### config.mk
export PLATFORM = asap7
export DESIGN_NAME = led_matrix_pwm_driver_flat
export DESIGN_NICKNAME = d
export VERILOG_FILES = /design/src/rtl/led_matrix_pwm_driver_if.sv /design/src/rtl/led_matrix_pwm_driver.sv /design/src/flat_wrapper.sv
export SDC_FILE = /design/constraint.sdc
export NUM_CORES = 1
export LEC_CHECK = 0
export BUFFER_PORTS_ARGS = -buffer_cell BUFx3_ASAP7_75t_R
export CAP_MARGIN = 20
export CORE_ASPECT_RATIO = 1.4
export CORE_MARGIN = 1
export CORE_UTILIZATION = 45
export CORNER = BC
export CTS_CLUSTER_DIAMETER = 15
export DETAILED_ROUTE_END_ITERATION = 6
export GPL_ROUTABILITY_DRIVEN = 1
export GPL_TIMING_DRIVEN = 0
export PLACE_DENSITY = 0.73
export SLEW_MARGIN = 5
export SYNTH_ARGS = -nofsm -noshare
export SYNTH_HDL_FRONTEND = slang
export SYNTH_HIERARCHICAL = 1
export SYNTH_MINIMUM_KEEP_SIZE = 0
export SYNTH_SLANG_ARGS = --single-unit
### constraint.sdc
# times in ps, capacitances in fF
create_clock -name clock -period 680 [get_ports clock]
set_input_delay 136 -clock clock [delete_from_list [all_inputs] [get_ports clock]]
set_output_delay 136 -clock clock [all_outputs]
set_load 5 [all_outputs]
### src/rtl/led_matrix_pwm_driver_if.sv
// Frame handshake between the render logic (master) and the matrix driver (slave).
interface led_matrix_pwm_driver_if #(
  parameter int ROWS = 8,
  parameter int COLS = 8,
  parameter int BITS = 2
);
  localparam int PIX = ROWS * COLS * BITS;

  logic [PIX-1:0] red_pixels;
  logic [PIX-1:0] green_pixels;
  logic           frame_valid;
  logic           frame_ready;

  modport master (output red_pixels, output green_pixels, output frame_valid, input frame_ready);
  modport slave  (input red_pixels, input green_pixels, input frame_valid, output frame_ready);
endinterface

### src/rtl/led_matrix_pwm_driver.sv
// Row-scanned dual-colour LED matrix driver with per-pixel PWM, inter-row blanking and a
// double-buffered (pending/display) frame store that swaps only at frame boundaries.

// One column: light each colour while its intensity exceeds the current PWM phase.
module led_matrix_pwm_lane #(
  parameter int BITS = 2
) (
  input  logic [BITS-1:0] red,
  input  logic [BITS-1:0] green,
  input  logic [BITS-1:0] phase,
  output logic            red_on,
  output logic            green_on
);
  assign red_on   = red > phase;
  assign green_on = green > phase;
endmodule

module led_matrix_pwm_driver #(
  parameter int ROWS         = 8,
  parameter int COLS         = 8,
  parameter int BITS         = 2,
  parameter int SLOT_CYCLES  = 4,
  parameter int BLANK_CYCLES = 2
) (
  input  logic                   clock,
  input  logic                   reset_n,
  led_matrix_pwm_driver_if.slave frame,
  output logic [COLS-1:0]        red_driver,
  output logic [COLS-1:0]        green_driver,
  output logic [ROWS-1:0]        row_sink,
  output logic                   frame_start
);
  localparam int PIX     = ROWS * COLS * BITS;
  localparam int RB      = COLS * BITS;
  localparam int PHASES  = (1 << BITS) - 1;
  localparam int CNT_MAX = (SLOT_CYCLES > BLANK_CYCLES) ? SLOT_CYCLES : BLANK_CYCLES;
  localparam int CW      = $clog2(CNT_MAX + 1);
  localparam int RW      = $clog2(ROWS);

  typedef enum logic {BLANK, ACTIVE} state_t;

  state_t          state;
  logic            boot;   // first edge after reset acts as a frame boundary
  logic [CW-1:0]   cnt;
  logic [RW-1:0]   row;
  logic [BITS-1:0] phase;
  logic [PIX-1:0]  disp_r, disp_g, pend_r, pend_g;

  logic            slot_end, blank_end, row_end, boundary;
  logic [BITS-1:0] cmp_phase;
  logic [RB-1:0]   row_r, row_g;
  logic [COLS-1:0] lit_r, lit_g;

  assign slot_end  = cnt == CW'(SLOT_CYCLES - 1);
  assign blank_end = cnt == CW'(BLANK_CYCLES - 1);
  assign row_end   = (state == ACTIVE) && slot_end && (phase == BITS'(PHASES - 1));
  assign boundary  = boot || (row_end && (row == RW'(ROWS - 1)));

  // Drivers are loaded for the phase about to start: phase 0 when leaving BLANK, else phase+1.
  assign cmp_phase = (state == ACTIVE) ? phase + 1'b1 : '0;
  assign row_r     = disp_r[int'(row) * RB +: RB];
  assign row_g     = disp_g[int'(row) * RB +: RB];

  for (genvar c = 0; c < COLS; c++) begin : g_lane
    led_matrix_pwm_lane #(.BITS(BITS)) u_lane (
      .red      (row_r[c*BITS +: BITS]),
      .green    (row_g[c*BITS +: BITS]),
      .phase    (cmp_phase),
      .red_on   (lit_r[c]),
      .green_on (lit_g[c])
    );
  end

  // Scan FSM: blank/active timing, row walk and registered pin outputs.
  always_ff @(posedge clock or negedge reset_n) begin
    if (!reset_n) begin
      state        <= BLANK;
      boot         <= 1'b1;
      cnt          <= '0;
      row          <= '0;
      phase        <= '0;
      red_driver   <= '0;
      green_driver <= '0;
      row_sink     <= '1;
      frame_start  <= 1'b0;
    end else begin
      frame_start <= boundary;
      boot        <= 1'b0;
      if (boot) begin
        state <= BLANK;
        cnt   <= '0;
        row   <= '0;
      end else begin
        case (state)
          BLANK: begin
            if (blank_end) begin
              state        <= ACTIVE;
              cnt          <= '0;
              phase        <= '0;
              red_driver   <= lit_r;
              green_driver <= lit_g;
              row_sink     <= ~(ROWS'(1) << row);
            end else begin
              cnt <= cnt + 1'b1;
            end
          end
          ACTIVE: begin
            if (slot_end) begin
              cnt <= '0;
              if (phase == BITS'(PHASES - 1)) begin
                // columns off before the row select moves
                state        <= BLANK;
                red_driver   <= '0;
                green_driver <= '0;
                row_sink     <= '1;
                row          <= (row == RW'(ROWS - 1)) ? '0 : row + 1'b1;
              end else begin
                phase        <= phase + 1'b1;
                red_driver   <= lit_r;
                green_driver <= lit_g;
              end
            end else begin
              cnt <= cnt + 1'b1;
            end
          end
          default: state <= BLANK;
        endcase
      end
    end
  end

  // Frame buffers: accept into pending when empty, move to display only at a boundary.
  always_ff @(posedge clock or negedge reset_n) begin
    if (!reset_n) begin
      pend_r            <= '0;
      pend_g            <= '0;
      disp_r            <= '0;
      disp_g            <= '0;
      frame.frame_ready <= 1'b1;
    end else if (frame.frame_valid && frame.frame_ready) begin
      pend_r            <= frame.red_pixels;
      pend_g            <= frame.green_pixels;
      frame.frame_ready <= 1'b0;
    end else if (boundary && !frame.frame_ready) begin
      disp_r            <= pend_r;
      disp_g            <= pend_g;
      frame.frame_ready <= 1'b1;
    end
  end
endmodule

### src/flat_wrapper.sv
// flat-port wrapper written by rule: the top's interface ports become plain ports
module led_matrix_pwm_driver_flat 
#(
  parameter int ROWS         = 8,
  parameter int COLS         = 8,
  parameter int BITS         = 2,
  parameter int SLOT_CYCLES  = 4,
  parameter int BLANK_CYCLES = 2
)
  (clock, reset_n, red_driver, green_driver, row_sink, frame_start, frame_red_pixels, frame_green_pixels, frame_frame_valid, frame_frame_ready);
  led_matrix_pwm_driver_if #(.ROWS(ROWS), .COLS(COLS), .BITS(BITS)) frame_i ();
  input  logic clock;
  input  logic reset_n;
  output logic [COLS-1:0] red_driver;
  output logic [COLS-1:0] green_driver;
  output logic [ROWS-1:0] row_sink;
  output logic frame_start;
  input wire logic [$bits(frame_i.red_pixels)-1:0] frame_red_pixels;
  input wire logic [$bits(frame_i.green_pixels)-1:0] frame_green_pixels;
  input wire logic [$bits(frame_i.frame_valid)-1:0] frame_frame_valid;
  output wire logic [$bits(frame_i.frame_ready)-1:0] frame_frame_ready;
  assign frame_i.red_pixels = frame_red_pixels;
  assign frame_i.green_pixels = frame_green_pixels;
  assign frame_i.frame_valid = frame_frame_valid;
  assign frame_frame_ready = frame_i.frame_ready;
  led_matrix_pwm_driver #(.ROWS(ROWS), .COLS(COLS), .BITS(BITS), .SLOT_CYCLES(SLOT_CYCLES), .BLANK_CYCLES(BLANK_CYCLES)) u_core (.clock(clock), .reset_n(reset_n), .frame(frame_i), .red_driver(red_driver), .green_driver(green_driver), .row_sink(row_sink), .frame_start(frame_start));
endmodule
### asap7_excerpts/config.mk
# Some lines of asap7/config.mk
# A value set with ?= is a default, which the design's own settings replace.
export DONT_USE_CELLS          = *x1p*_ASAP7* *xp*_ASAP7*
export DONT_USE_CELLS          += SDF* ICG*
export MIN_ROUTING_LAYER       ?= M2
export MIN_CLK_ROUTING_LAYER   ?= M4
export MAX_ROUTING_LAYER       ?= M7
### asap7_excerpts/tech.lef
# Some lines of asap7/lef/asap7_tech_1x_201209.lef
LAYER M1
  TYPE ROUTING ;
  DIRECTION VERTICAL ;
  PITCH 0.036 ;
  WIDTH 0.018 ;
END M1
LAYER M2
  TYPE ROUTING ;
  DIRECTION HORIZONTAL ;
  WIDTH 0.018 ;
  PITCH 0.045 0.036 ;
END M2
LAYER M3
  TYPE ROUTING ;
  DIRECTION VERTICAL ;
  PITCH 0.036 ;
  WIDTH 0.018 ;
END M3
LAYER M4
  TYPE ROUTING ;
  DIRECTION HORIZONTAL ;
  PITCH 0.048 ;
  WIDTH 0.024 ;
END M4
LAYER M5
  TYPE ROUTING ;
  DIRECTION VERTICAL ;
  PITCH 0.048 ;
  WIDTH 0.024 ;
END M5
LAYER M6
  TYPE ROUTING ;
  DIRECTION HORIZONTAL ;
  PITCH 0.064 ;
  WIDTH 0.032 ;
END M6
LAYER M7
  TYPE ROUTING ;
  DIRECTION VERTICAL ;
  PITCH 0.064 ;
  WIDTH 0.032 ;
  TYPE ROUTING ;
  DIRECTION VERTICAL ;
END M7
# Some lines of asap7/lef/asap7sc7p5t_28_R_1x_220121a.lef
SITE asap7sc7p5t
  CLASS CORE ;
  SIZE 0.054 BY 0.270 ;
END asap7sc7p5t
### asap7_excerpts/setRC.tcl
# Some lines of asap7/setRC.tcl
# Resistance in kohm and capacitance in fF, per um of wire. Final timing uses extracted values instead.
set_layer_rc -layer M2 -resistance 4.62311E-02 -capacitance 1.84542E-01
set_layer_rc -layer M3 -resistance 3.63251E-02 -capacitance 1.53955E-01
set_layer_rc -layer M4 -resistance 2.03083E-02 -capacitance 1.89434E-01
set_layer_rc -layer M5 -resistance 1.93005E-02 -capacitance 1.71593E-01
set_layer_rc -layer M6 -resistance 1.18619E-02 -capacitance 1.76146E-01
set_layer_rc -layer M7 -resistance 1.25311E-02 -capacitance 1.47030E-01
set_wire_rc -signal -resistance 3.23151E-02 -capacitance 1.73323E-01
set_wire_rc -clock -resistance 5.13971E-02 -capacitance 1.44549E-01
### asap7_excerpts/cells.lib
/* Excerpt of the cell library that the flow read, with its values unchanged. It holds, for a
   selection of cell families, the type with the most instances after synthesis of run 1. Some cells
   of the worst setup path after synthesis of run 1 are included. Some of that path's arcs have
   their delay table, with only the index points near the path's slews and loads. Where several
   tables fit an arc's edges, the slowest sets its delay; tables that set no delay on this path are
   left out. Units and nominal conditions, the same in each file, are given once. Other cells,
   attributes and tables are omitted. */
/* asap7/lib/NLDM/asap7sc7p5t_AO_RVT_FF_nldm_211120.lib.gz */
library (asap7sc7p5t_AO_RVT_FF_nldm_211120) {
  delay_model : table_lookup;
  capacitive_load_unit (1,ff);
  leakage_power_unit : "1pW";
  time_unit : "1ps";
  voltage_unit : "1V";
  nom_temperature : 0;
  nom_voltage : 0.77;
  operating_conditions (PVT_0P77V_0C) {
    process : 1;
    temperature : 0;
    voltage : 0.77;
  }
  lu_table_template (delay_template_7x7_x1) {
    variable_1 : input_net_transition;
    variable_2 : total_output_net_capacitance;
  }
  cell (AO21x1_ASAP7_75t_R) {
    area : 0.08748;
    leakage_power () {
      value : 82.0151;
    }
    pin (Y) {
      direction : output;
      function : "(A1 * A2) + (B)";
      timing () {
        related_pin : "B";
        timing_sense : positive_unate;
        timing_type : combinational;
        when : "(!A1 * A2)";
        cell_rise (delay_template_7x7_x1) {
          index_1 ("5, 10, 20");
          index_2 ("0.72, 1.44");
          values ( \
            "10.343, 12.4777", \
            "11.8318, 13.9384", \
            "13.9533, 16.1035" \
          );
        }
      }
    }
    pin (A1) {
      direction : input;
      capacitance : 0.620008;
      rise_capacitance : 0.620008;
      fall_capacitance : 0.611597;
    }
    pin (A2) {
      direction : input;
      capacitance : 0.634173;
      rise_capacitance : 0.634173;
      fall_capacitance : 0.634001;
    }
    pin (B) {
      direction : input;
      capacitance : 0.634463;
      rise_capacitance : 0.626818;
      fall_capacitance : 0.634463;
    }
  }
}
/* asap7/lib/NLDM/asap7sc7p5t_INVBUF_RVT_FF_nldm_220122.lib.gz */
library (asap7sc7p5t_INVBUF_RVT_FF_nldm_211120) {
  lu_table_template (delay_template_7x7_x1) {
    variable_1 : input_net_transition;
    variable_2 : total_output_net_capacitance;
  }
  cell (BUFx2_ASAP7_75t_R) {
    area : 0.0729;
    pin (Y) {
      direction : output;
      function : "A";
      timing () {
        related_pin : "A";
        timing_sense : positive_unate;
        timing_type : combinational;
        cell_fall (delay_template_7x7_x1) {
          index_1 ("5, 10, 20, 40");
          index_2 ("2.88, 5.76, 11.52");
          values ( \
            "15.6055, 19.421, 26.363", \
            "17.2451, 21.0313, 27.9712", \
            "20.3794, 24.1683, 31.066", \
            "25.2633, 29.1814, 36.1697" \
          );
        }
      }
    }
    pin (A) {
      direction : input;
      capacitance : 0.577042;
      rise_capacitance : 0.577042;
      fall_capacitance : 0.576706;
    }
  }
  cell (INVx1_ASAP7_75t_R) {
    area : 0.04374;
    leakage_power () {
      value : 32.6162;
    }
    pin (Y) {
      direction : output;
      function : "!A";
    }
    pin (A) {
      direction : input;
      capacitance : 0.683716;
      rise_capacitance : 0.683678;
      fall_capacitance : 0.683716;
    }
  }
}
/* asap7/lib/NLDM/asap7sc7p5t_SIMPLE_RVT_FF_nldm_211120.lib.gz */
library (asap7sc7p5t_SIMPLE_RVT_FF_nldm_250407) {
  lu_table_template (delay_template_7x7) {
    variable_1 : input_net_transition;
    variable_2 : total_output_net_capacitance;
  }
  cell (AND2x2_ASAP7_75t_R) {
    area : 0.08748;
    cell_leakage_power : 91.3895;
    leakage_power () {
      value : 91.3895;
    }
    pin (Y) {
      direction : output;
      function : "(A * B)";
      timing () {
        related_pin : "B";
        timing_sense : positive_unate;
        timing_type : combinational;
        cell_fall (delay_template_7x7) {
          index_1 ("5, 10");
          index_2 ("1.44, 2.88, 5.76");
          values ( \
            "13.9294, 16.1726, 19.993", \
            "15.5715, 17.8149, 21.6388" \
          );
        }
      }
    }
    pin (A) {
      direction : input;
      capacitance : 0.565527;
      rise_capacitance : 0.565527;
      fall_capacitance : 0.554236;
    }
    pin (B) {
      direction : input;
      capacitance : 0.577011;
      rise_capacitance : 0.576139;
      fall_capacitance : 0.577011;
    }
  }
  cell (NOR2x1_ASAP7_75t_R) {
    area : 0.08748;
    cell_leakage_power : 45.8729;
    leakage_power () {
      value : 45.8729;
    }
    pin (Y) {
      direction : output;
      function : "(!A * !B)";
      timing () {
        related_pin : "B";
        timing_sense : negative_unate;
        timing_type : combinational;
        cell_rise (delay_template_7x7) {
          index_1 ("20, 40");
          index_2 ("0.72, 1.44");
          values ( \
            "9.11875, 11.9025", \
            "11.4874, 15.1058" \
          );
        }
      }
    }
    pin (A) {
      direction : input;
      capacitance : 1.08944;
      rise_capacitance : 1.05275;
      fall_capacitance : 1.08944;
    }
    pin (B) {
      direction : input;
      capacitance : 1.10419;
      rise_capacitance : 1.10419;
      fall_capacitance : 1.10223;
    }
  }
}
/* asap7/lib/NLDM/asap7sc7p5t_SEQ_RVT_FF_nldm_220123.lib */
library (asap7sc7p5t_SEQ_RVT_FF_nldm_220123) {
  cell (DFFASRHQNx1_ASAP7_75t_R) {
    area : 0.37908;
    leakage_power () {
      value : 190.671;
    }
    pin (QN) {
      direction : output;
      function : "IQN";
    }
    pin (CLK) {
      direction : input;
      capacitance : 0.503152;
      rise_capacitance : 0.503152;
      fall_capacitance : 0.502958;
    }
    pin (D) {
      direction : input;
      capacitance : 0.623429;
      rise_capacitance : 0.623429;
      fall_capacitance : 0.620511;
    }
    pin (RESETN) {
      direction : input;
      capacitance : 0.802909;
      rise_capacitance : 0.802909;
      fall_capacitance : 0.800303;
    }
    pin (SETN) {
      direction : input;
      capacitance : 1.16446;
      rise_capacitance : 1.16211;
      fall_capacitance : 1.16446;
    }
    ff (IQN,IQNN) {
      clear : "!SETN";
      clocked_on : "CLK";
      next_state : "!D";
      preset : "!RESETN";
    }
  }
}
Cells and area after synthesis of run 1, for the excerpt's cell types
Cells by type: DFFASRHQNx1 (count 548, total area 207.736 um2); AND2x2 (count 295, total area 25.807 um2); NOR2x1 (count 285, total area 24.932 um2); AO21x1 (count 282, total area 24.669 um2); INVx1 (count 193, total area 8.442 um2); BUFx2 (count 137, total area 9.987 um2); types not in the excerpt (27) (count 650, total area 88.019 um2); all cells (count 2390, total area 389.592 um2).

Cell delays on the worst setup path before layout of run 1
OpenSTA, ideal clock, no wires.

Path kind: input-to-reg. Arrival at the input port: 136.0 ps.

Arcs: AND2x2 (timing arc B to Y, edge in and out fall to fall, input transition 0.0 ps, fanout 1, load capacitance 0.58 fF, cell delay 10.9 ps, output arrival 146.9 ps); BUFx2 (timing arc A to Y, edge in and out fall to fall, input transition 6.2 ps, fanout 8, load capacitance 4.61 fF, cell delay 18.3 ps, output arrival 165.2 ps); BUFx2 (timing arc A to Y, edge in and out fall to fall, input transition 14.5 ps, fanout 10, load capacitance 5.77 fF, cell delay 22.5 ps, output arrival 187.7 ps); BUFx2 (timing arc A to Y, edge in and out fall to fall, input transition 17.4 ps, fanout 10, load capacitance 11.02 fF, cell delay 29.7 ps, output arrival 217.4 ps); NOR2x1 (timing arc B to Y, edge in and out fall to rise, input transition 30.0 ps, fanout 1, load capacitance 0.63 fF, cell delay 9.9 ps, output arrival 227.2 ps); AO21x1 (timing arc B to Y, edge in and out rise to rise, input transition 12.8 ps, fanout 1, load capacitance 0.62 fF, cell delay 12.2 ps, output arrival 239.4 ps).

Data arrival time: 239.4 ps. Data required time: 665.2 ps. Path slack: 425.8 ps.

==> results of run 1 <==
-- power by group --
part / switching [W] / internal [W] / total (W)
clock network: 0.000453 / 0.000422 / 0.000875
logic: 0.000549 / 0.000641 / 0.00119
registers: 0.000275 / 0.00153 / 0.00181
-- synth_stat cells, types with 3 or more instances --
master | n | area share (%)
AND3x1 | 45 | 1.0
BUFx12f | 53 | 3.6
NOR2x1 | 285 | 6.4
AO211x2 | 3 | 0.18
NAND2x1 | 64 | 1.4
AOI22x1 | 256 | 9.6
OR3x1 | 3 | 0.067
DFFASRHQNx1 | 548 | 53
AO21x1 | 282 | 6.3
OR4x1 | 30 | 0.79
OA222x2 | 3 | 0.13
BUFx3 | 5 | 0.11
INVx2 | 8 | 0.12
AND5x1 | 5 | 0.15
MAJx2 | 16 | 0.54
AND4x1 | 6 | 0.16
BUFx2 | 137 | 2.6
OA211x2 | 64 | 1.9
AO221x1 | 31 | 1.2
OA21x2 | 31 | 0.81
INVx1 | 193 | 2.2
AOI21x1 | 11 | 0.33
AND2x2 | 295 | 6.6
-- sequential cells by signal, summed over array words and instances, names as in the netlist --
register                  flops
u_core/frame_start            1
u_core/row                    3
u_core/disp_g               128
u_core/pend_r               128
u_core/boot                   1
u_core/frame.frame_ready      1
u_core/row_sink               8
u_core/cnt                    3
u_core/state                  1
u_core/red_driver             8
u_core/green_driver           8
u_core/disp_r               128
u_core/pend_g               128
u_core/phase                  2
-- metal layers --
metal / share of wire, % / vias to the layer above
M5: 4.1 / 4
M1: - / 9217
M4: 9.7 / 237
M7: 0 / -
M3: 52 / 1895
M6: 0.072 / 0
M2: 34 / 15200
-- layout by cell type (no fill, tap or decap), types with 8 or more instances in the layout --
| master | synthesis | routed |
|---|---|---|
| AND2x2 | 295 | 295 |
| AND3x1 | 45 | 45 |
| AO21x1 | 282 | 282 |
| AO221x1 | 31 | 31 |
| AOI21x1 | 11 | 11 |
| AOI22x1 | 256 | 256 |
| BUFx12f | 53 | 53 |
| BUFx16f | 0 | 28 |
| BUFx2 | 137 | 139 |
| BUFx3 | 5 | 288 |
| DFFASRHQNx1 | 548 | 548 |
| INVx1 | 193 | 193 |
| INVx2 | 8 | 8 |
| INVx5 | 0 | 8 |
| MAJx2 | 16 | 16 |
| NAND2x1 | 64 | 64 |
| NOR2x1 | 285 | 285 |
| OA211x2 | 64 | 64 |
| OA21x2 | 31 | 31 |
| OR4x1 | 30 | 30 |
| TIEHIx1 | 1 | 548 |
-- worst reg2reg max path, delay by kind of cell, from the launching register on --
family / cells / stage delay (ps)
simple gates: 4 / 71
flops: 1 / 41
fa+ha+maj: 1 / 19
buf+inv: 3 / 86
compound gates: 3 / 61
-- per-stage QoR --
| stage | setup TNS [ps] | setup slack, ps | total power, W |
|---|---|---|---|
| final | 0 | 361 | 0.00387 |
| after global routing | 0 | 354 | 0.00397 |
| after CTS | 0 | 357 | 0.00387 |
| after detailed placement | 0 | 366 | 0.00300 |
| after global placement | -1666 | -171 | 0.00302 |
| after floorplan | 0 | 426 | 0.00274 |
-- worst max path at each step --
stage	endpoint	depth (start not counted)
6_report	frame_frame_ready	2
5_1_grt	frame_frame_ready	2
4_1_cts	frame_frame_ready	2
3_5_place_dp	u_core/row_sink[4]	3
3_3_place_gp	u_core/row_sink[5]	1
2_1_floorplan	u_core/pend_r[108]	6
-- layout make-up --
cell class | instances | area (µm²)
Sequential cell | 548 | 208
Buffer | 197 | 24.6
Clock buffer | 34 | 9.59
Tap cell | 256 | 7.46
Tie cell | 549 | 24.0
Multi-Input combinational cell | 1442 | 148
Inverter | 201 | 8.91
Timing Repair Buffer | 291 | 27.8
Clock inverter | 17 | 2.65
Fill cell | 4403 | 397
-- kinds of logic (layout without fill, tap and decap cells) --
family | after synthesis | in the layout | share of synthesized area (%)
adders and majority gates | 16 | 16 | 0.539
DFF | 548 | 548 | 53.3
other | 2 | 549 | 0.0225
buffers and inverters | 398 | 740 | 8.61
and+or+nand+nor | 736 | 736 | 16.7
xor gates and xnor gates | 4 | 4 | 0.165
AOI/OAI and AO/OA | 686 | 686 | 20.6
==> metrics.cfg, run 1 <==
[setup_path]
crit_buf_inv=2
r2r_start=u_core/row[0]
worstPathMaxFanout=6
rrSetupSlack_ps=395
start_kind=flop
worst_ep_required_time_ps=544
critical_path_class=flop to output port
worstPathArrival_ps=183
crit_path_max_incr_delay_ps=57
critPathTopFamily=flip-flops
startpoint=u_core/frame.frame_ready
worst_r2r_endpoint=u_core/red_driver[4]
rr_worst_depth=11
cpMaxStageDelayCell=DFFASRHQNx1
path_cells=INVx1 > BUFx3
cp-end-kind=output port

[synthesis]
avgSynthCellArea_um2=0.163
ys_seq_area_share_pct=53.3
ys_seq_elements=548
synthFlopType=DFFASRHQNx1
yosys_warnings=41
synth.distinct_cells=33
postSynthCellCount=2390
async_flop_share_pct=100
syn_area_um2=390

[grt]
busiest_layer=M2
grt_use_m2_pct=26.6
grt_pass1_vias=23400
grtUsageTotal_pct=11.6
overflow=0
grt_util_m3_pct=24.9
grt_pass1_wl_um=14200
grt_start_max_net_pins=142
gr-usage-m4_pct=2.06

[clock_tree]
cts_setup_buffers=0
clock-sinks=548
htreeDepth=1
cts_tree=built
root_buffer=BUFx8
cts_buffer_depth=3
clk_latency_ps=81
post_cts_resized=0
holdBufCountCts=0
tritoncts.num_buffers=28
cts.clk_slew.worst_paths_ps=21

[power]
power.leakage_nw=237
power_density_nw_per_um2=8400
peakVddDrop_uv=2950

[floorplan]
ios=285
die_h_um=36.8
rows=128
fp.dieW_um=26.9
die_area_um2=989
start_util_pct=45.4
core-area_um2=858

[min_path]
holdPathStages=1
whs_endpoint=u_core/disp_r[51]
min_from=u_core/pend_r[51]
hp-class=flop to flop

[timing]
layout_min_cycle_time_ps=319
slew_headroom_pct=7.91
skew_ps=11.2
holdWs_ps=31.6
setup_viol=0
timing.final.max_slew_violations=0
finalHoldViolCount=0
grt_setup_unrepaired=no
fmax_mhz=3130
layout_worst_path_cycle_share_pct=46.9
tightestPinTransition_ps=295

[cells_and_area]
num-nets-final=3517
area_delta_synth_final_pct=18.3
final_cells=3535
fin_util_pct=53.7
antenna_cells=0
design_area_um2=461
drive_gt1_share_pct=29.5

[routing]
vias_per_cell=7.50
drt-m2-wl_um=3360
vias=26500
ant_nets=0
wl_um=9770
wl_per_cell_um=2.76
drc_errors=0
detail_route.iter0.violations=849
dr_wl_m4_um=945
wl_m3_um=5050
firstDrtPassIters=5

[placed_design]
io_buffer_count=284
dp_hpwl_um=7570
dpl-instance-area_um2=448
placed_cells=3481
gp_congestion=0.615

[run]
drv_cap=0

[status]
status=complete, no violations

Note: power is estimated with default switching activity, not from simulation.
==> run 2, diff against run 1 <==
ABC_AREA = 1   (was default)
clock period = 305 ps   (was 680 ps; I/O delays follow)
==> metrics.cfg, run 2 <==
[timing]
finalHoldViolCount=0  ; unchanged
skew_ps=9.11  ; -2.11 ps
layout_worst_path_cycle_share_pct=97.6
holdWs_ps=5.00  ; -26.6 ps
grt_setup_unrepaired=no
timing.final.max_slew_violations=63  ; +63
fin_tns_setup_ps=0  ; unchanged
setup_viol=0  ; unchanged
layout_min_cycle_time_ps=298
tightestPinTransition_ps=378  ; +83.7 ps
fmax_mhz=3360
slew_headroom_pct=-18.2  ; -26 points

[setup_path]
worstPathMaxFanout=117  ; +111
critical_path_class=input pin to asynchronous set/reset pin
cp-end-kind=asynchronous set/reset pin
start_kind=input pin
worst_ep_required_time_ps=354  ; -190 ps
worstPathArrival_ps=346  ; +163 ps

[power]
power.leakage_nw=243  ; +2.4%
peakVddDrop_uv=6150  ; +110%
power_density_nw_per_um2=16400  ; +95%

[routing]
drc_errors=0  ; unchanged
ant_nets=0  ; unchanged
vias_per_cell=6.72  ; -10%
wl_um=10100  ; +3.8%
vias=29900  ; +13%
wl_per_cell_um=2.28  ; -17%
firstDrtPassIters=4  ; -1
detail_route.iter0.violations=734  ; -14%

[placed_design]
dp_hpwl_um=7860  ; +3.7%
dpl-instance-area_um2=496  ; +11%
placed_cells=4219  ; +21%
io_buffer_count=284  ; unchanged
gp_congestion=0.612  ; -0.49%

[clock_tree]
tritoncts.num_buffers=27  ; -3.6%
htreeDepth=1  ; unchanged
root_buffer=BUFx8
clock-sinks=548  ; unchanged
cts_tree=built
cts.clk_slew.worst_paths_ps=20  ; about the same
clk_latency_ps=77  ; -4 ps
cts_buffer_depth=3  ; unchanged

[synthesis]
synthFlopType=DFFASRHQNx1
yosysTopAreaCell=DFFASRHQNx1
avgSynthCellArea_um2=0.143  ; -12%
async_flop_share_pct=100  ; unchanged
postSynthCellCount=3043  ; +27%
synthTopCellsByArea=DFFASRHQNx1 (48%), OAI21x1 (9.7%), NAND3x1 (9.5%)
ys_seq_area_share_pct=47.7  ; -5.6 points
synth.distinct_cells=25  ; -24%
synth_commonest_cells=INVx1 (571), DFFASRHQNx1 (548), OAI21x1 (364)
synth_most_common_cell=INVx1
ys_seq_elements=548  ; unchanged
yosys_warnings=41  ; unchanged
synthDominantCellAreaShare_pct=47.7  ; -5.6 points
syn_area_um2=436  ; +12%

[floorplan]
start_util_pct=45.2  ; -0.18 points
core-area_um2=964  ; +12%
die_h_um=38.8  ; +5.4%
die_area_um2=1100  ; +11%
ios=285  ; unchanged
rows=136  ; +6.3%
fp.dieW_um=28.3  ; +5.3%

[cells_and_area]
area_delta_synth_final_pct=19.7
fin_util_pct=54.1  ; +0.41 points
antenna_cells=0  ; unchanged
design_area_um2=522  ; +13%
final_cells=4445  ; +26%
layout_common_cells=INVx1 (570), DFFASRHQNx1 (548), TIEHIx1 (548)
num-nets-final=4343  ; +23%
drive_gt1_share_pct=19.2  ; -10 points
final_common_cell=INVx1

[min_path]
hp-class=input pin to flop

[grt]
grtUsageTotal_pct=10.9  ; -0.75 points
grt_start_max_net_pins=131  ; -7.7%
overflow=0  ; unchanged
grt_pass1_wl_um=15100  ; +6.2%
grt_pass1_vias=27000  ; +15%

[status]
status=complete, but fails checks
violations=slew limit

[run]
drv_cap=0  ; unchanged

[run 2: final cells by class]
type	instances	area [µm²]
inverter	581	25.6
fill	5110	442
tie	549	24.0
clock buffer	34	9.46
tap	341	9.94
sequential	548	208
timing repair buffer	467	40.9
multi-input combinational	1673	182
buffer	237	20.2
clock inverter	15	1.84
[run 2: logic make-up (layout without fill, tap and decap cells)]
family          count (synthesis)  after routing  synth area share (%)
flops                         548            548                  47.7
compound gates                761            761                  19.0
other cells                     2            549                0.0201
buf+inv                       820           1334                  10.5
simple gates                  912            912                  22.7
[run 2: final timing paths]
kind / start / end / slack (ps) / cells past startpoint
max reg2reg: u_core/row[0] / u_core/green_driver[0] / 35 / 11
min: frame_red_pixels[70] / u_core/pend_r[70] / 5 / 3
min reg2reg: u_core/disp_g[19] / u_core/disp_g[19] / 45 / 3
min in group asynchronous: reset_n / u_core/pend_r[38] / 5 / 2
max in group clock: u_core/frame.frame_ready / frame_frame_ready / 16 / 3
max: reset_n / u_core/frame.frame_ready / 7 / 6
[run 2: where the power goes]
part	total [W]	switching, W	internal (W)
combinational	0.00314	0.00199	0.00115
sequential	0.00352	0.000219	0.00331
clock	0.00189	0.000974	0.000911
[run 2: through the flow]
| step | setup slack, ps | power [W] |
|---|---|---|
| after global placement | -506 | 0.00665 |
| after floorplan | 92.0 | 0.00604 |
| final | 7.47 | 0.00855 |
| after detailed placement | 39.9 | 0.00665 |
| after global routing | 5.97 | 0.00880 |
| after CTS | 13.3 | 0.00855 |
[run 2: per-layer routing]
metal / track usage, % / routed length, µm
M2: 23.6 / 3420
M3: 24.7 / 5560
M4: 1.94 / 826
M5: 2.40 / 340
M6: 0 / 0
M7: 0 / 1
[run 2: timing repair]
item,4_1_cts,5_1_grt
resized for setup,1,0
setup buffers,0,0
endpoints found under the setup margin,1,0
hold buffers,154,22
hold endpoints to repair,214,22
[run 2: worst max-delay path, cell delays in order]
cell and delay [ps]:
BUFx2 11, BUFx12 21, BUFx24 34, BUFx24 24
BUFx24 35, BUFx24 21
==> run 3, diff against run 2 <==
--- a/config.mk
+++ b/config.mk
@@ -11,3 +11,3 @@
 export CORE_ASPECT_RATIO = 1.4
-export CORE_MARGIN = 1
+export CORE_MARGIN = 1.5
 export CORE_UTILIZATION = 45
--- a/constraint.sdc
+++ b/constraint.sdc
@@ -4,2 +4,2 @@
 set_output_delay 61 -clock clock [all_outputs]
-set_load 5 [all_outputs]
+set_load 10 [all_outputs]
==> metrics.cfg, run 3 (same netlist as run 2, synthesis figures left out) <==
[setup_path]
critPathTopFamily=buffers and inverters
worst_r2r_endpoint=u_core/green_driver[0]
rrSetupSlack_ps=35  ; about the same
critical_path_class=input pin to asynchronous set/reset pin
r2r_start=u_core/row[0]
cp_common_cell=BUFx24
crit_path_max_incr_delay_ps=51  ; +16 ps
worstPathArrival_ps=409  ; +63 ps
worst_ep_required_time_ps=402  ; +48 ps
cp.depth=6  ; unchanged
path_cells=BUFx2 > BUFx2 > BUFx12 > BUFx24 > BUFx24 > BUFx24
crit_buf_inv=6  ; unchanged
cpMaxStageDelayCell=BUFx24
startpoint=reset_n
rr_worst_depth=11  ; unchanged
worstPathMaxFanout=137  ; +17%
cp-end-kind=asynchronous set/reset pin
start_kind=input pin

[timing]
fin_tns_setup_ps=-109  ; -109 ps
holdWs_ps=5.05  ; +0.0491 ps
finalHoldViolCount=0  ; unchanged
skew_ps=9.30  ; +0.196 ps
tightestPinTransition_ps=331  ; -47.5 ps
timing.final.ws_setup_ps=-7.17  ; -14.6 ps
grt_setup_unrepaired=no
slew_headroom_pct=-3.42  ; +15 points
setup_viol=30  ; +30
timing.final.max_slew_violations=22  ; -65%
layout_min_cycle_time_ps=312  ; +14.6 ps
layout_worst_path_cycle_share_pct=102  ; +4.8 points
fmax_mhz=3200  ; -4.7%

[routing]
firstDrtPassIters=4  ; unchanged
wl_per_cell_um=2.29  ; +0.47%
drc_errors=0  ; unchanged
wl_um=10300  ; +1.2%
ant_nets=0  ; unchanged
vias=30200  ; +0.96%
detail_route.iter0.violations=709  ; -3.4%
vias_per_cell=6.74  ; +0.19%

[cells_and_area]
drive_gt1_share_pct=19.9  ; +0.72 points
seqCellArea_um2=208  ; unchanged
multi_input_area_um2=182  ; unchanged
area_delta_synth_final_pct=20.2
antenna_cells=0  ; unchanged
final_common_cell=INVx1
layout_common_cells=INVx1 (570), DFFASRHQNx1 (548), TIEHIx1 (548)
n_fill_cell=5099  ; -0.22%
num-nets-final=4380  ; +0.85%

[floorplan]
ios=285  ; unchanged
core-area_um2=957  ; -0.74%
die_area_um2=1170  ; +6.2%
rows=135  ; -0.74%
start_util_pct=45.5  ; +0.33 points
die_h_um=39.8  ; +2.6%
fp.dieW_um=29.3  ; +3.5%

[status]
status=complete, but fails checks
violations=slew limit, setup timing

[min_path]
hp-class=input pin to flop
min_from=frame_red_pixels[118]
whs_endpoint=u_core/pend_r[118]
holdPathStages=3  ; unchanged

[clock_tree]
cts.clk_slew.worst_paths_ps=17  ; -3 ps
clock-sinks=548  ; unchanged
tritoncts.num_buffers=27  ; unchanged
htreeDepth=1  ; unchanged
cts_buffer_depth=3  ; unchanged
root_buffer=BUFx8
cts_tree=built
clk_latency_ps=78  ; about the same

[grt]
grtUsageTotal_pct=10.4  ; -0.51 points
grt_pass1_wl_um=15400  ; +1.8%
grt_pass1_vias=27700  ; +2.6%
overflow=0  ; unchanged
grt_start_max_net_pins=138  ; +5.3%

[power]
power_density_nw_per_um2=16500  ; +0.80%
peakVddDrop_uv=7800  ; +27%
power.leakage_nw=244  ; +0.37%

[run]
drv_cap=0  ; unchanged

[placed_design]
io_buffer_count=284  ; unchanged
gp_congestion=0.591  ; -3.5%
pre_cts_slack_ps=36.3  ; -3.59 ps
dp_hpwl_um=7950  ; +1.2%

==> run 3: cell count changes in the layout (fill, tap and decap cells not counted) <==
cell | before | now
BUFx16f | 24 | 26
BUFx2 | 349 | 391
BUFx24 | 7 | 4
BUFx8 | 7 | 8
CKINVDCx5p33 | 0 | 2
CKINVDCx6p67 | 2 | 0
INVx2 | 11 | 10
INVx3 | 5 | 4
INVx5 | 5 | 2
==> run 3: area by class of cell <==
type / count / share of cell area, %
inverter: 581 / 4.89
timing repair buffer: 504 / 8.21
multi-input combinational: 1673 / 34.7
clock inverter: 10 / 0.253
buffer: 237 / 3.87
sequential: 548 / 39.7
tie: 549 / 4.59
clock buffer: 39 / 1.90
tap: 338 / 1.88
==> run 3: metrics by stage <==
stage / cells / utilization [%] / cell area [µm²] / power [W]
2_1_floorplan: 3590 / - / 460 / 0.00614
3_3_place_gp: 4212 / 51.7 / 494 / 0.00676
3_5_place_dp: 4216 / 51.9 / 496 / 0.00675
4_1_cts: 4465 / 54.6 / 522 / 0.00866
5_1_grt: 4479 / 54.7 / 524 / 0.00891
6_report: 4479 / 54.7 / 524 / 0.00865
==> run 3: what timing repair did <==
item,in CTS,in global routing
hold buffers,202,12
setup endpoints to repair,1,1
resized for setup,1,1
setup buffers,0,0
hold endpoints to repair,261,12
==> run 3: layer usage <==
metal / up-vias / GRT usage [%] / routed length, µm
M5: 2 / 2.48 / 388
M7: - / 0 / 11
M2: 17000 / 22.1 / 3500
M6: 2 / 0 / 0
M4: 224 / 2.08 / 838
M3: 1595 / 23.5 / 5540
M1: 11300 / - / -
==> run 3: worst min-delay path: cells and delay by family <==
family,cells,cell delay [ps]
compound gates,1,12
buf+inv,1,11
simple gates,1,11
==> run 3: worst max path at each step <==
| stage | endpoint | slack (ps) |
|---|---|---|
| 3_3_place_gp | u_core/boot | -409 |
| 3_5_place_dp | frame_frame_ready | 36 |
| 4_1_cts | frame_frame_ready | 6 |
| 6_report | u_core/pend_r[27] | -7 |
| 2_1_floorplan | u_core/green_driver[5] | 92 |
| 5_1_grt | frame_frame_ready | 13 |
==> run 3: power breakdown <==
group          leakage, nW  switching [W]  internal (W)  total, W
Combinational          172        0.00210       0.00115   0.00325
Sequential            61.5       0.000219       0.00330   0.00352
Clock                 10.4       0.000949      0.000930   0.00188
